## config.mk

```make
export PLATFORM = ihp-sg13g2
export DESIGN_NAME = rv32_decode_unit
export DESIGN_NICKNAME = d
export VERILOG_FILES = /design/src/rtl/rv32_decode_unit.sv
export SDC_FILE = /design/constraint.sdc
export NUM_CORES = 1
export LEC_CHECK = 0
export ABC_AREA = 1
export BUFFER_PORTS_ARGS = -buffer_cell sg13g2_buf_2
export CELL_PAD_IN_SITES_DETAIL_PLACEMENT = 0
export CELL_PAD_IN_SITES_GLOBAL_PLACEMENT = 1
export CORE_UTILIZATION = 28
export CTS_CLUSTER_DIAMETER = 80
export DETAILED_ROUTE_END_ITERATION = 8
export PLACE_DENSITY = 0.84
export SETUP_SLACK_MARGIN = 0.05
export SYNTH_ARGS = -nofsm -noshare
export SYNTH_HDL_FRONTEND = slang
export SYNTH_SLANG_ARGS = --single-unit
```

## constraint.sdc

```tcl
create_clock -name clk -period 3.8 [get_ports clk]
set_input_delay 0.19 -clock clk [delete_from_list [all_inputs] [get_ports clk]]
set_output_delay 0.19 -clock clk [all_outputs]
set_load 0.02 [all_outputs]
```

## src/rtl/rv32_decode_unit.sv

```systemverilog
// rtl/rv32_decode_unit.sv - RV32I combinational decoder with valid/ready passthrough and debug counters
module rv32_decode_unit #(
  parameter int PC_WIDTH  = 9,
  parameter int CNT_WIDTH = 16
) (
  input  logic                 clk,
  input  logic                 reset,
  input  logic [31:0]          instruction,
  input  logic [PC_WIDTH-1:0]  i_pc,
  input  logic                 i_valid,
  input  logic                 i_ready,
  output logic                 o_ready,
  output logic [PC_WIDTH-1:0]  o_pc,
  output logic                 o_valid,
  output logic [4:0]           rs1,
  output logic [4:0]           rs2,
  output logic [4:0]           rd,
  output logic                 ALUsrc,
  output logic                 Branch,
  output logic [31:0]          immediate,
  output logic [1:0]           ALUOp,
  output logic [1:0]           FUtype,
  output logic                 Memread,
  output logic                 Memwrite,
  output logic                 Regwrite,
  output logic                 illegal,
  output logic                 illegal_sticky,
  output logic [CNT_WIDTH-1:0] decode_count
);

  localparam logic [6:0] OP_R      = 7'b0110011;
  localparam logic [6:0] OP_IMM    = 7'b0010011;
  localparam logic [6:0] OP_LOAD   = 7'b0000011;
  localparam logic [6:0] OP_STORE  = 7'b0100011;
  localparam logic [6:0] OP_BRANCH = 7'b1100011;
  localparam logic [6:0] OP_JALR   = 7'b1100111;
  localparam logic [6:0] OP_LUI    = 7'b0110111;

  localparam logic [1:0] FU_ALU = 2'b00;
  localparam logic [1:0] FU_BRU = 2'b01;
  localparam logic [1:0] FU_LSU = 2'b10;

  logic [6:0]  opcode;
  logic [31:0] imm_i, imm_s, imm_b, imm_u;
  logic        accept;

  logic                 illegal_sticky_q, illegal_sticky_d;
  logic [CNT_WIDTH-1:0] decode_count_q, decode_count_d;

  assign o_valid = i_valid;
  assign o_ready = i_ready;
  assign o_pc    = i_pc;

  assign opcode = instruction[6:0];
  assign rd     = instruction[11:7];

  assign imm_i = {{20{instruction[31]}}, instruction[31:20]};
  assign imm_s = {{20{instruction[31]}}, instruction[31:25], instruction[11:7]};
  assign imm_b = {{19{instruction[31]}}, instruction[31], instruction[7],
                  instruction[30:25], instruction[11:8], 1'b0};
  assign imm_u = {instruction[31:12], 12'b0};

  always_comb begin
    rs1       = 5'd0;
    rs2       = 5'd0;
    immediate = 32'd0;
    ALUsrc    = 1'b0;
    Branch    = 1'b0;
    ALUOp     = 2'b00;
    FUtype    = FU_ALU;
    Memread   = 1'b0;
    Memwrite  = 1'b0;
    Regwrite  = 1'b0;
    illegal   = 1'b0;
    unique case (opcode)
      OP_R: begin
        rs1      = instruction[19:15];
        rs2      = instruction[24:20];
        ALUOp    = 2'b10;
        Regwrite = 1'b1;
      end
      OP_IMM: begin
        rs1       = instruction[19:15];
        immediate = imm_i;
        ALUsrc    = 1'b1;
        ALUOp     = 2'b11;
        Regwrite  = 1'b1;
      end
      OP_LOAD: begin
        rs1       = instruction[19:15];
        immediate = imm_i;
        ALUsrc    = 1'b1;
        FUtype    = FU_LSU;
        Memread   = 1'b1;
        Regwrite  = 1'b1;
      end
      OP_STORE: begin
        rs1       = instruction[19:15];
        rs2       = instruction[24:20];
        immediate = imm_s;
        ALUsrc    = 1'b1;
        FUtype    = FU_LSU;
        Memwrite  = 1'b1;
      end
      OP_BRANCH: begin
        rs1       = instruction[19:15];
        rs2       = instruction[24:20];
        immediate = imm_b;
        Branch    = 1'b1;
        ALUOp     = 2'b01;
        FUtype    = FU_BRU;
      end
      OP_JALR: begin
        rs1       = instruction[19:15];
        immediate = imm_i;
        ALUsrc    = 1'b1;
        Branch    = 1'b1;
        FUtype    = FU_BRU;
        Regwrite  = 1'b1;
      end
      // LUI leaves Regwrite low on purpose; rename handles it elsewhere
      OP_LUI: begin
        immediate = imm_u;
      end
      default: begin
        illegal = 1'b1;
      end
    endcase
  end

  assign accept = i_valid && i_ready;

  always_comb begin
    illegal_sticky_d = illegal_sticky_q;
    decode_count_d   = decode_count_q;
    if (accept) begin
      decode_count_d = decode_count_q + {{(CNT_WIDTH-1){1'b0}}, 1'b1};
      if (illegal) illegal_sticky_d = 1'b1;
    end
  end

  always_ff @(posedge clk) begin
    if (reset) begin
      illegal_sticky_q <= 1'b0;
      decode_count_q   <= '0;
    end else begin
      illegal_sticky_q <= illegal_sticky_d;
      decode_count_q   <= decode_count_d;
    end
  end

  assign illegal_sticky = illegal_sticky_q;
  assign decode_count   = decode_count_q;

endmodule

```

Word level (Yosys, flattened, before mapping)

Index checks and enable logic that the tools add are counted.
W data, S select, Z words.

$add $sub $neg: 1
Equal/unequal tests: 7
Mux-type cells: 11
Bitwise operators: 1
Reduce and logical (&&, ||, !) cells: 10

Operators with widths:

| kind                    | number |
|---|---|
| $pmux W32 S4            | 1 |
| $eq A7 B6 Y1 const B    | 3 |
| $add A16 B1 Y16 const B | 1 |
| $eq A7 B7 Y1 const B    | 2 |
| $mux W5                 | 2 |
| $reduce_or A4 Y1        | 2 |
| $eq A7 B2 Y1 const B    | 1 |
| $eq A7 B5 Y1 const B    | 1 |
| $reduce_or A7 Y1        | 1 |
| $mux W1                 | 6 |
| $pmux W2 S3             | 1 |
| $reduce_or A3 Y1        | 2 |
| $reduce_or A6 Y1        | 1 |
| $pmux W2 S2             | 1 |
| $reduce_or A2 Y1        | 2 |
| $reduce_and A2 Y1       | 1 |
| $logic_and A1 B1 Y1     | 1 |
| $not A1 Y1              | 1 |

Flip-flop bits (word level): 17
Bits of input ports: 45
Output and inout port bits: 85
Logic and storage cells: 32

Depth between registers and ports, before layout

Gate-level depths: netlist (run 1).

Depth after elaboration: 4
Mapped depth: 15
Gate-level depth less buffers: 13

Least setup slack after synthesis (run 1)

OpenSTA, ideal clock, no wires.

Kind: input -> output
Start point: input instruction[3]
End point: output immediate[15]
Arrival time: 1,390 ps
Data required time: 3,610 ps
Slack: 2,220 ps
Cell stages on the path: 13
Path buffers: 2
Cell sequence: nand3b_1 nor2_1 inv_1 nor2_1 inv_1 nor2_1 nand2_1 nor2b_2 inv_1 o21ai_1 buf_4 buf_4 o21ai_1

Longest elaborated chain between the ends: 3
Elaborated cells between the ends (all ways): 8
Those cells by class: eq/ne (6); mux (1); reduce/logical (1)

RTL lines:

| item                                 | line | text |
|---|---|---|
| from (decl)                          | 8    | `input logic [31:0] instruction,` |
| $eq A7 B7 Y1 (tied with other cells) | 75   | `unique case (opcode)` |
| $reduce_or A3 Y1 (no source line)    | -    |  |
| $pmux W32 S4 (*)                     | 75   |  |
| to (decl)                            | 20   | `output logic [31:0] immediate,` |

Mark *: on every way between the ends. The rest lies on a longest branch, timed or not.

Worst setup path after layout (run 1)

Start point: input instruction[3]
End point: output immediate[12]

The elaborated chain is that of the path after synthesis.

==> key figures, run 1 <==
Drt
  – Vias: 1571
  – Iteration-0 DRC count of the detailed router: 32
  – Uppermost metal layer occupied by signal nets: Metal4
  – Routed wl Metal3: 3213 um
  – Remaining antenna violation count after routing: 0
  – Routed Wire Length: 7208 um
  – Number of iterations in the first detailed-routing pass: 3
  – Metal4 WL: 29 um
  – Avg Vias per Cell: about 4.8
  – Metal2 wire length: around 4000 um
  – Number of remaining DRC errors: 0
  – Final routed wire length divided by cell count: 21.91 um

Yosys
  – Sequential share of the synthesized area: between 30% and 40%
  – Distinct cell type count of the synthesized netlist: 23
  – Cells after Synth: about 210
  – Summed instance area of the synthesized netlist: 2342 um2
  – Top cell type by total area after synthesis: dfrbpq_1
  – Biggest area contributors in the synthesized netlist: dfrbpq_1 (36%), nor2_1 (13%), o21ai_1 (10%)
  – Mean Syn Cell Area: 11.21 um2
  – Share of the synthesized area in the top cell type: between 30% and 40%
  – Warnings, synthesis: 1
  – Register bit total from synthesis: 17

GRT
  – Antenna violations before repair: 0
  – Vias in the first global route: 1629
  – Pin count of the biggest net entering global routing: 9
  – Wire length of the first global-routing pass: 10760 um
  – Total global routing track utilization: 6.029%
  – Global route total overflow: 0

Placed design
  – Placed cell area: ~3300 um2
  – Number of placed instances, taps included: between 300 and 400
  – Total half-perimeter wirelength after legalization and detailed placement: 6332 um
  – Number of buffer cells added on primary ports: 111
  – Final estimated routing congestion in global placement: approximately 0.52
  – Worst slack, placed: ~2.0 ns

Layout
  – Post-layout net count: 373
  – Layout overhead on the synthesized area: 46.48%
  – Most frequent cells in the layout: buf_2 (111), inv_1 (45), nor2_1 (43)
  – Final non-filler cell total: about 330
  – Final core utilization: 43.27%
  – Share of cells above drive strength 1: 38.30%
  – Cell area after layout: 3431 um2
  – Most common library cell in the layout ignoring fill and taps: buf_2
  – Number of inserted diodes: 0

Clock network
  – Post-cts gate resize count: 0
  – Clock-pin slew of the registers on the worst-case setup and hold paths: 0.04 ns
  – Sink count of the clock tree: 17
  – Cts hold-fix bufs: 0
  – H-tree levels: 2
  – Number of clock buffers inserted by TritonCTS: 5
  – Maximum clock insertion buffer count: 2
  – Clock latency at the later pin of the worst-skew pair: 0.18 ns
  – Cell at the root of the clock tree: buf_4
  – Setup fix buffers added after clock tree synthesis: 0
  – TritonCTS clock tree: built

Min path
  – Type of the most critical hold path: in2reg

Job
  – Max-capacitance violation count: 0

Timing
  – Worst-case hold slack: 0.1716 ns
  – RSZ-0062 raised after global routing: false
  – Remaining max-slew budget at the tightest pin: 88.17%
  – Final worst path period share: ~47%
  – Final setup fails: 0
  – Setup Skew: 0.003286 ns
  – Max-fanout violation count: 0
  – Max-slew violation total from the final report: 0
  – Worst Setup Slack, final: 2.006 ns
  – Final sum of negative setup slack: 0 ns
  – Worst slew pin tran: 0.2967 ns
  – Period minus WS final: 1.794 ns
  – Peak Freq: about 0.56 GHz
  – Final hold violation count: 0

Setup path
  – Required time of the worst setup path: ~3.6 ns
  – WP data arrival: 1.60 ns
  – Kind of critical path: in2out
  – Worst Setup Start Kind: input pin
  – Maximum fanout count along the critical path: 8
  – Worst Setup End Kind: output pin

Pwr
  – Proportion of power drawn by flip-flops and latches: ~63%
  – Internal power: 0.3146 mW
  – Combinational share of power: 12.7%
  – Pwr per Cell Area: 113.0 nW/um2
  – Fraction of power spent switching nets: 18.77%
  – Worst VDD drop: 1614 uV
  – Total Power: 0.3877 mW
  – Leakage dissipation: 294.7 nW
  – Relative contribution of the clock network to total power: 24.1%
  – Power dissipated by switching net loads: 0.07279 mW

Floorplan
  – Well Taps: 0
  – Starting density of the core: a little under 30%
  – Die width: 126.5 um
  – Area of the die: 15990 um2
  – Standard cell core area: 7929 um2
  – Number of core rows: 23
  – I/O pin count: 130
  – Die span in y: 126.5 um

Status
  – Outcome: completed
==> critical path, cell delays in order <==
cell and delay (ns):
buf_2 0.05, nand3b_1 0.09, nor2_1 0.04, inv_1 0.04, nor2_1 0.04, inv_1 0.05
nor2_2 0.04, nand2_1 0.03, inv_1 0.04, a21o_1 0.12, nor2b_2 0.14, inv_1 0.07
o21ai_1 0.24, buf_1 0.22, o21ai_1 0.07, buf_2 0.11
==> cell usage after synthesis <==
cell type	n
nor3_1	15
nor2_1	43
and2_1	3
a21o_1	1
buf_4	2
inv_1	42
nor2_2	2
nand3_1	3
nand2_1	16
dfrbpq_1	17
buf_1	20
nand3b_1	1
nand2_2	2
nor2b_2	2
o21ai_1	26
nand2b_1	1
a21oi_1	3
nor3_2	3
nand2b_2	1
nor2b_1	1
tiehi	1
or2_1	1
nand4_1	3
==> path summary, 6_finish.rpt <==
check             startpoint                to  slack, ns  depth (start not counted)
min reg2reg   illegal_sticky    illegal_sticky       0.29                          2
max           instruction[3]     immediate[12]       2.01                         16
min                    reset  decode_count[13]       0.17                          2
max reg2reg  decode_count[0]  decode_count[15]       2.12                          9
==> cells by family after synthesis <==
kind of cell	synth area share (%)
compound gates	11.77
simple gates	35.17
other cells	0.3098
buf+inv	17.20
flops	35.55
==> power by group through the flow <==
stage / combinational, mW / sequential (mW) / clock [mW]
floorplan: 0.0275 / 0.248 / 0
global placement: 0.0489 / 0.248 / 0
detailed placement: 0.0492 / 0.248 / 0
CTS: 0.0494 / 0.245 / 0.0962
global route: 0.0540 / 0.245 / 0.104
finish: 0.0494 / 0.245 / 0.0936
==> layout make-up <==
| cell class | count | area [um2] |
|---|---|---|
| multi-input cells | 127 | 1100 |
| flip-flops and latches | 17 | 832.8 |
| clock buffers | 5 | 72.58 |
| inverters | 42 | 228.6 |
| tie cells | 17 | 123.4 |
| fillers | 535 | 4498 |
| repair buffers | 118 | 1058 |
| clock inverters | 3 | 16.33 |
==> flip-flops by register name, indices dropped and copies added, names as in the netlist <==
| register | flops |
|---|---|
| decode_count | 16 |
| illegal_sticky | 1 |
==> layer usage <==
layer,GRT usage (%),up-vias
Metal4,0.08905,0
Metal1,-,862
Metal5,0,-
Metal3,9.685,18
Metal2,14.96,691
(Power assumes the default switching activity.)
==> run 2: changes to the inputs <==
--- a/config.mk
+++ b/config.mk
@@ -9,10 +9,10 @@
 export BUFFER_PORTS_ARGS = -buffer_cell sg13g2_buf_2
 export CELL_PAD_IN_SITES_DETAIL_PLACEMENT = 0
 export CELL_PAD_IN_SITES_GLOBAL_PLACEMENT = 1
-export CORE_UTILIZATION = 28
+export CORE_UTILIZATION = 26
 export CTS_CLUSTER_DIAMETER = 80
 export DETAILED_ROUTE_END_ITERATION = 8
-export PLACE_DENSITY = 0.84
+export PLACE_DENSITY = 0.78
 export SETUP_SLACK_MARGIN = 0.05
 export SYNTH_ARGS = -nofsm -noshare
 export SYNTH_HDL_FRONTEND = slang
==> constraint.sdc (replaced) <==
create_clock -name clk -period 1.7 [get_ports clk]
set_input_delay 0.085 -clock clk [delete_from_list [all_inputs] [get_ports clk]]
set_output_delay 0.085 -clock clk [all_outputs]
set_load 0.02 [all_outputs]
==> run 2 against run 1 <==
Effect of this change: worst hold slack worse by 0.0016 ns; register-to-register slack worse by 1.9 ns; final area grew 2.7%; setup slack got worse by 1.8 ns; sequential share of layout area is 0.65 points lower; non-clock buffer count up 12; cell count up 3.6%; via count increased by 2.4%; flip-flop and latch count stayed put; count of clock-buffer cells in the layout is the same; die area increased by 5.5%; combinational power increased by 130%; critical path type is now reg2reg; largest cell class is now non-clock buffers; highest routed layer unchanged.
==> key figures, run 2 (synthesized netlist as in run 1, its figures left out) <==
Drt
  – Remaining antenna violation count after routing: 0 (unchanged)
  – Avg Vias per Cell: 4.716 (-1.2%)
  – Routed Wire Length: 7445 um (+3.3%)
  – Metal2 wire length: 4063 um (+2.5%)
  – Number of remaining DRC errors: 0 (unchanged)
  – Iteration-0 DRC count of the detailed router: 61 (+91%)
  – Vias: 1608 (+2.4%)
  – Metal4 WL: 72 um (+150%)
  – Number of iterations in the first detailed-routing pass: 4 (+1)
  – Routed wl Metal3: 3309 um (+3.0%)
  – Uppermost metal layer occupied by signal nets: Metal4
  – Final routed wire length divided by cell count: 21.83 um (-0.35%)

Layout
  – Number of inserted diodes: 0 (unchanged)
  – Layout overhead on the synthesized area: 50.50%
  – Most common library cell in the layout ignoring fill and taps: buf_2
  – Share of cells above drive strength 1: 37.83% (-0.47 points)
  – Cell area after layout: 3525 um2 (+2.7%)
  – Fill cells: 599 (+12%)
  – Number of flip-flops in the largest register: 16 (unchanged)
  – Most frequent cells in the layout: buf_2 (113), inv_1 (45), nor2_1 (42)
  – Post-layout net count: 385 (+3.2%)

Placed design
  – Worst slack, placed: 0.08508 ns (-1.915 ns)
  – Final estimated routing congestion in global placement: 0.6156 (+18%)
  – Number of buffer cells added on primary ports: 111 (unchanged)
  – Total half-perimeter wirelength after legalization and detailed placement: 6508 um (+2.8%)
  – Placed cell area: 3378 um2 (+1.1%)

Setup path
  – Kind of critical path: reg2reg
  – Worst Setup End Kind: flip-flop
  – Required time of the worst setup path: 1.77 ns (-1.84 ns)
  – Register-to-register setup slack: 0.20 ns (-1.92 ns)
  – WP data arrival: 1.57 ns (-0.03 ns)
  – Maximum fanout count along the critical path: 6 (-2)
  – Worst Setup Start Kind: flip-flop

Clock network
  – Cell at the root of the clock tree: buf_4
  – H-tree levels: 2 (unchanged)
  – Clock-pin slew of the registers on the worst-case setup and hold paths: 0.04 ns (about the same)
  – Sink count of the clock tree: 17 (unchanged)
  – TritonCTS clock tree: built
  – Maximum clock insertion buffer count: 2 (unchanged)
  – Clock latency at the later pin of the worst-skew pair: 0.18 ns (about the same)
  – Number of clock buffers inserted by TritonCTS: 5 (unchanged)
  – Cts hold-fix bufs: 0 (unchanged)

GRT
  – Pin count of the biggest net entering global routing: 9 (unchanged)
  – Vias in the first global route: 1598 (-1.9%)
  – Antenna violations before repair: 0 (unchanged)
  – Global route total overflow: 0 (unchanged)
  – Wire length of the first global-routing pass: 11120 um (+3.3%)
  – Total global routing track utilization: 5.843% (-0.19 points)

Timing
  – Max-fanout violation count: 0 (unchanged)
  – Worst slew pin tran: 0.2912 ns (-0.005507 ns)
  – Final sum of negative setup slack: 0 ns (unchanged)
  – Setup Skew: 0.002742 ns (-0.0005439 ns)
  – Period minus WS final: about 1.5 ns
  – Worst-case hold slack: 0.1700 ns (-0.001552 ns)
  – Final hold violation count: 0 (unchanged)
  – Worst Setup Slack, final: 0.1977 ns (-1.809 ns)
  – Peak Freq: 0.6657 GHz
  – Final setup fails: 0 (unchanged)
  – RSZ-0062 raised after global routing: false
  – Remaining max-slew budget at the tightest pin: 88.39% (+0.22 points)
  – Final worst path period share: ~88%
  – Max-slew violation total from the final report: 0 (unchanged)

Pwr
  – Pwr per Cell Area: 246.6 nW/um2 (+120%)
  – Total Power: 0.8694 mW (+120%)
  – Worst VDD drop: 2270 uV (+41%)
  – Proportion of power drawn by flip-flops and latches: 62.9% (-0.2 points)
  – Internal power: 0.7042 mW (+120%)
  – Relative contribution of the clock network to total power: 24.2% (about the same)
  – Combinational share of power: 12.9% (+0.2 points)
  – Power dissipated by switching net loads: 0.1649 mW (+130%)
  – Fraction of power spent switching nets: 18.97% (+0.19 points)
  – Leakage dissipation: 327.1 nW (+11%)

Floorplan
  – Well Taps: 0 (unchanged)
  – Die width: 129.9 um (+2.7%)
  – Number of core rows: 24 (+4.3%)
  – Standard cell core area: 8578 um2 (+8.2%)
  – Area of the die: 16880 um2 (+5.5%)
  – I/O pin count: 130 (unchanged)
  – Die span in y: 129.9 um (+2.7%)
  – Starting density of the core: 27.31% (-2.2 points)

Job
  – Max-capacitance violation count: 0 (unchanged)

Status
  – Outcome: completed

Min path
  – Type of the most critical hold path: in2out
[run 2: cell types whose count changed in the layout (fill, tap and decap cells not counted)]
cell	change
buf_1	+10
buf_2	+2
nor2_1	-1
nor2_2	+1
[run 2: layout make-up]
type	count	area [um2]	share of cell area, %
Sequential cell	17	832.8	23.62
Timing Repair Buffer	130	1149	32.58
Multi-Input combinational cell	127	1103	31.29
Clock inverter	3	16.33	0.4632
Tie cell	17	123.4	3.500
Inverter	42	228.6	6.485
Clock buffer	5	72.58	2.059
[run 2: worst max-delay path: stages, from the launching register on]
cell and delay [ns]:
dfrbpq_1 0.22, nand2_2 0.06, nor2_2 0.08, nand4_1 0.11
buf_2 0.12, nor3_2 0.10, nand4_1 0.19, nor3_2 0.21
nand3_1 0.16, nand2b_2 0.05, nor2b_2 0.09
[run 2: what timing repair did]
item                       in CTS  in global routing
setup buffers                   0                  7
gates resized for setup         0                  2
setup endpoints to repair       0                 22
[run 2: final timing paths]
kind,start,end,cells after the start
setup / recovery,decode_count[0],decode_count[15],10
hold / removal,i_pc[7],o_pc[7],0
setup reg to reg,decode_count[0],decode_count[15],10
hold reg to reg,illegal_sticky,illegal_sticky,2
[run 2: metrics by stage]
stage          cells  util, %
3_3_place_gp     326    39.38
6_report         341    41.10
4_1_cts          334    40.42
5_1_grt          341    41.10
3_5_place_dp     326    39.38
2_1_floorplan    225        -
[run 2: per-layer routing]
| layer | global-route usage, % | vias up |
|---|---|---|
| Metal5 | 0 | - |
| Metal2 | 14.37 | 710 |
| Metal4 | 0.02753 | 0 |
| Metal1 | - | 886 |
| Metal3 | 9.567 | 12 |
[run 2: power by group through the flow]
stage | Combinational (mW) | Clock, mW | Sequential, mW
after floorplan | 0.0614 | 0 | 0.555
after global placement | 0.111 | 0 | 0.553
after detailed placement | 0.112 | 0 | 0.553
after CTS | 0.112 | 0.222 | 0.546
after global routing | 0.124 | 0.241 | 0.546
final | 0.112 | 0.210 | 0.547
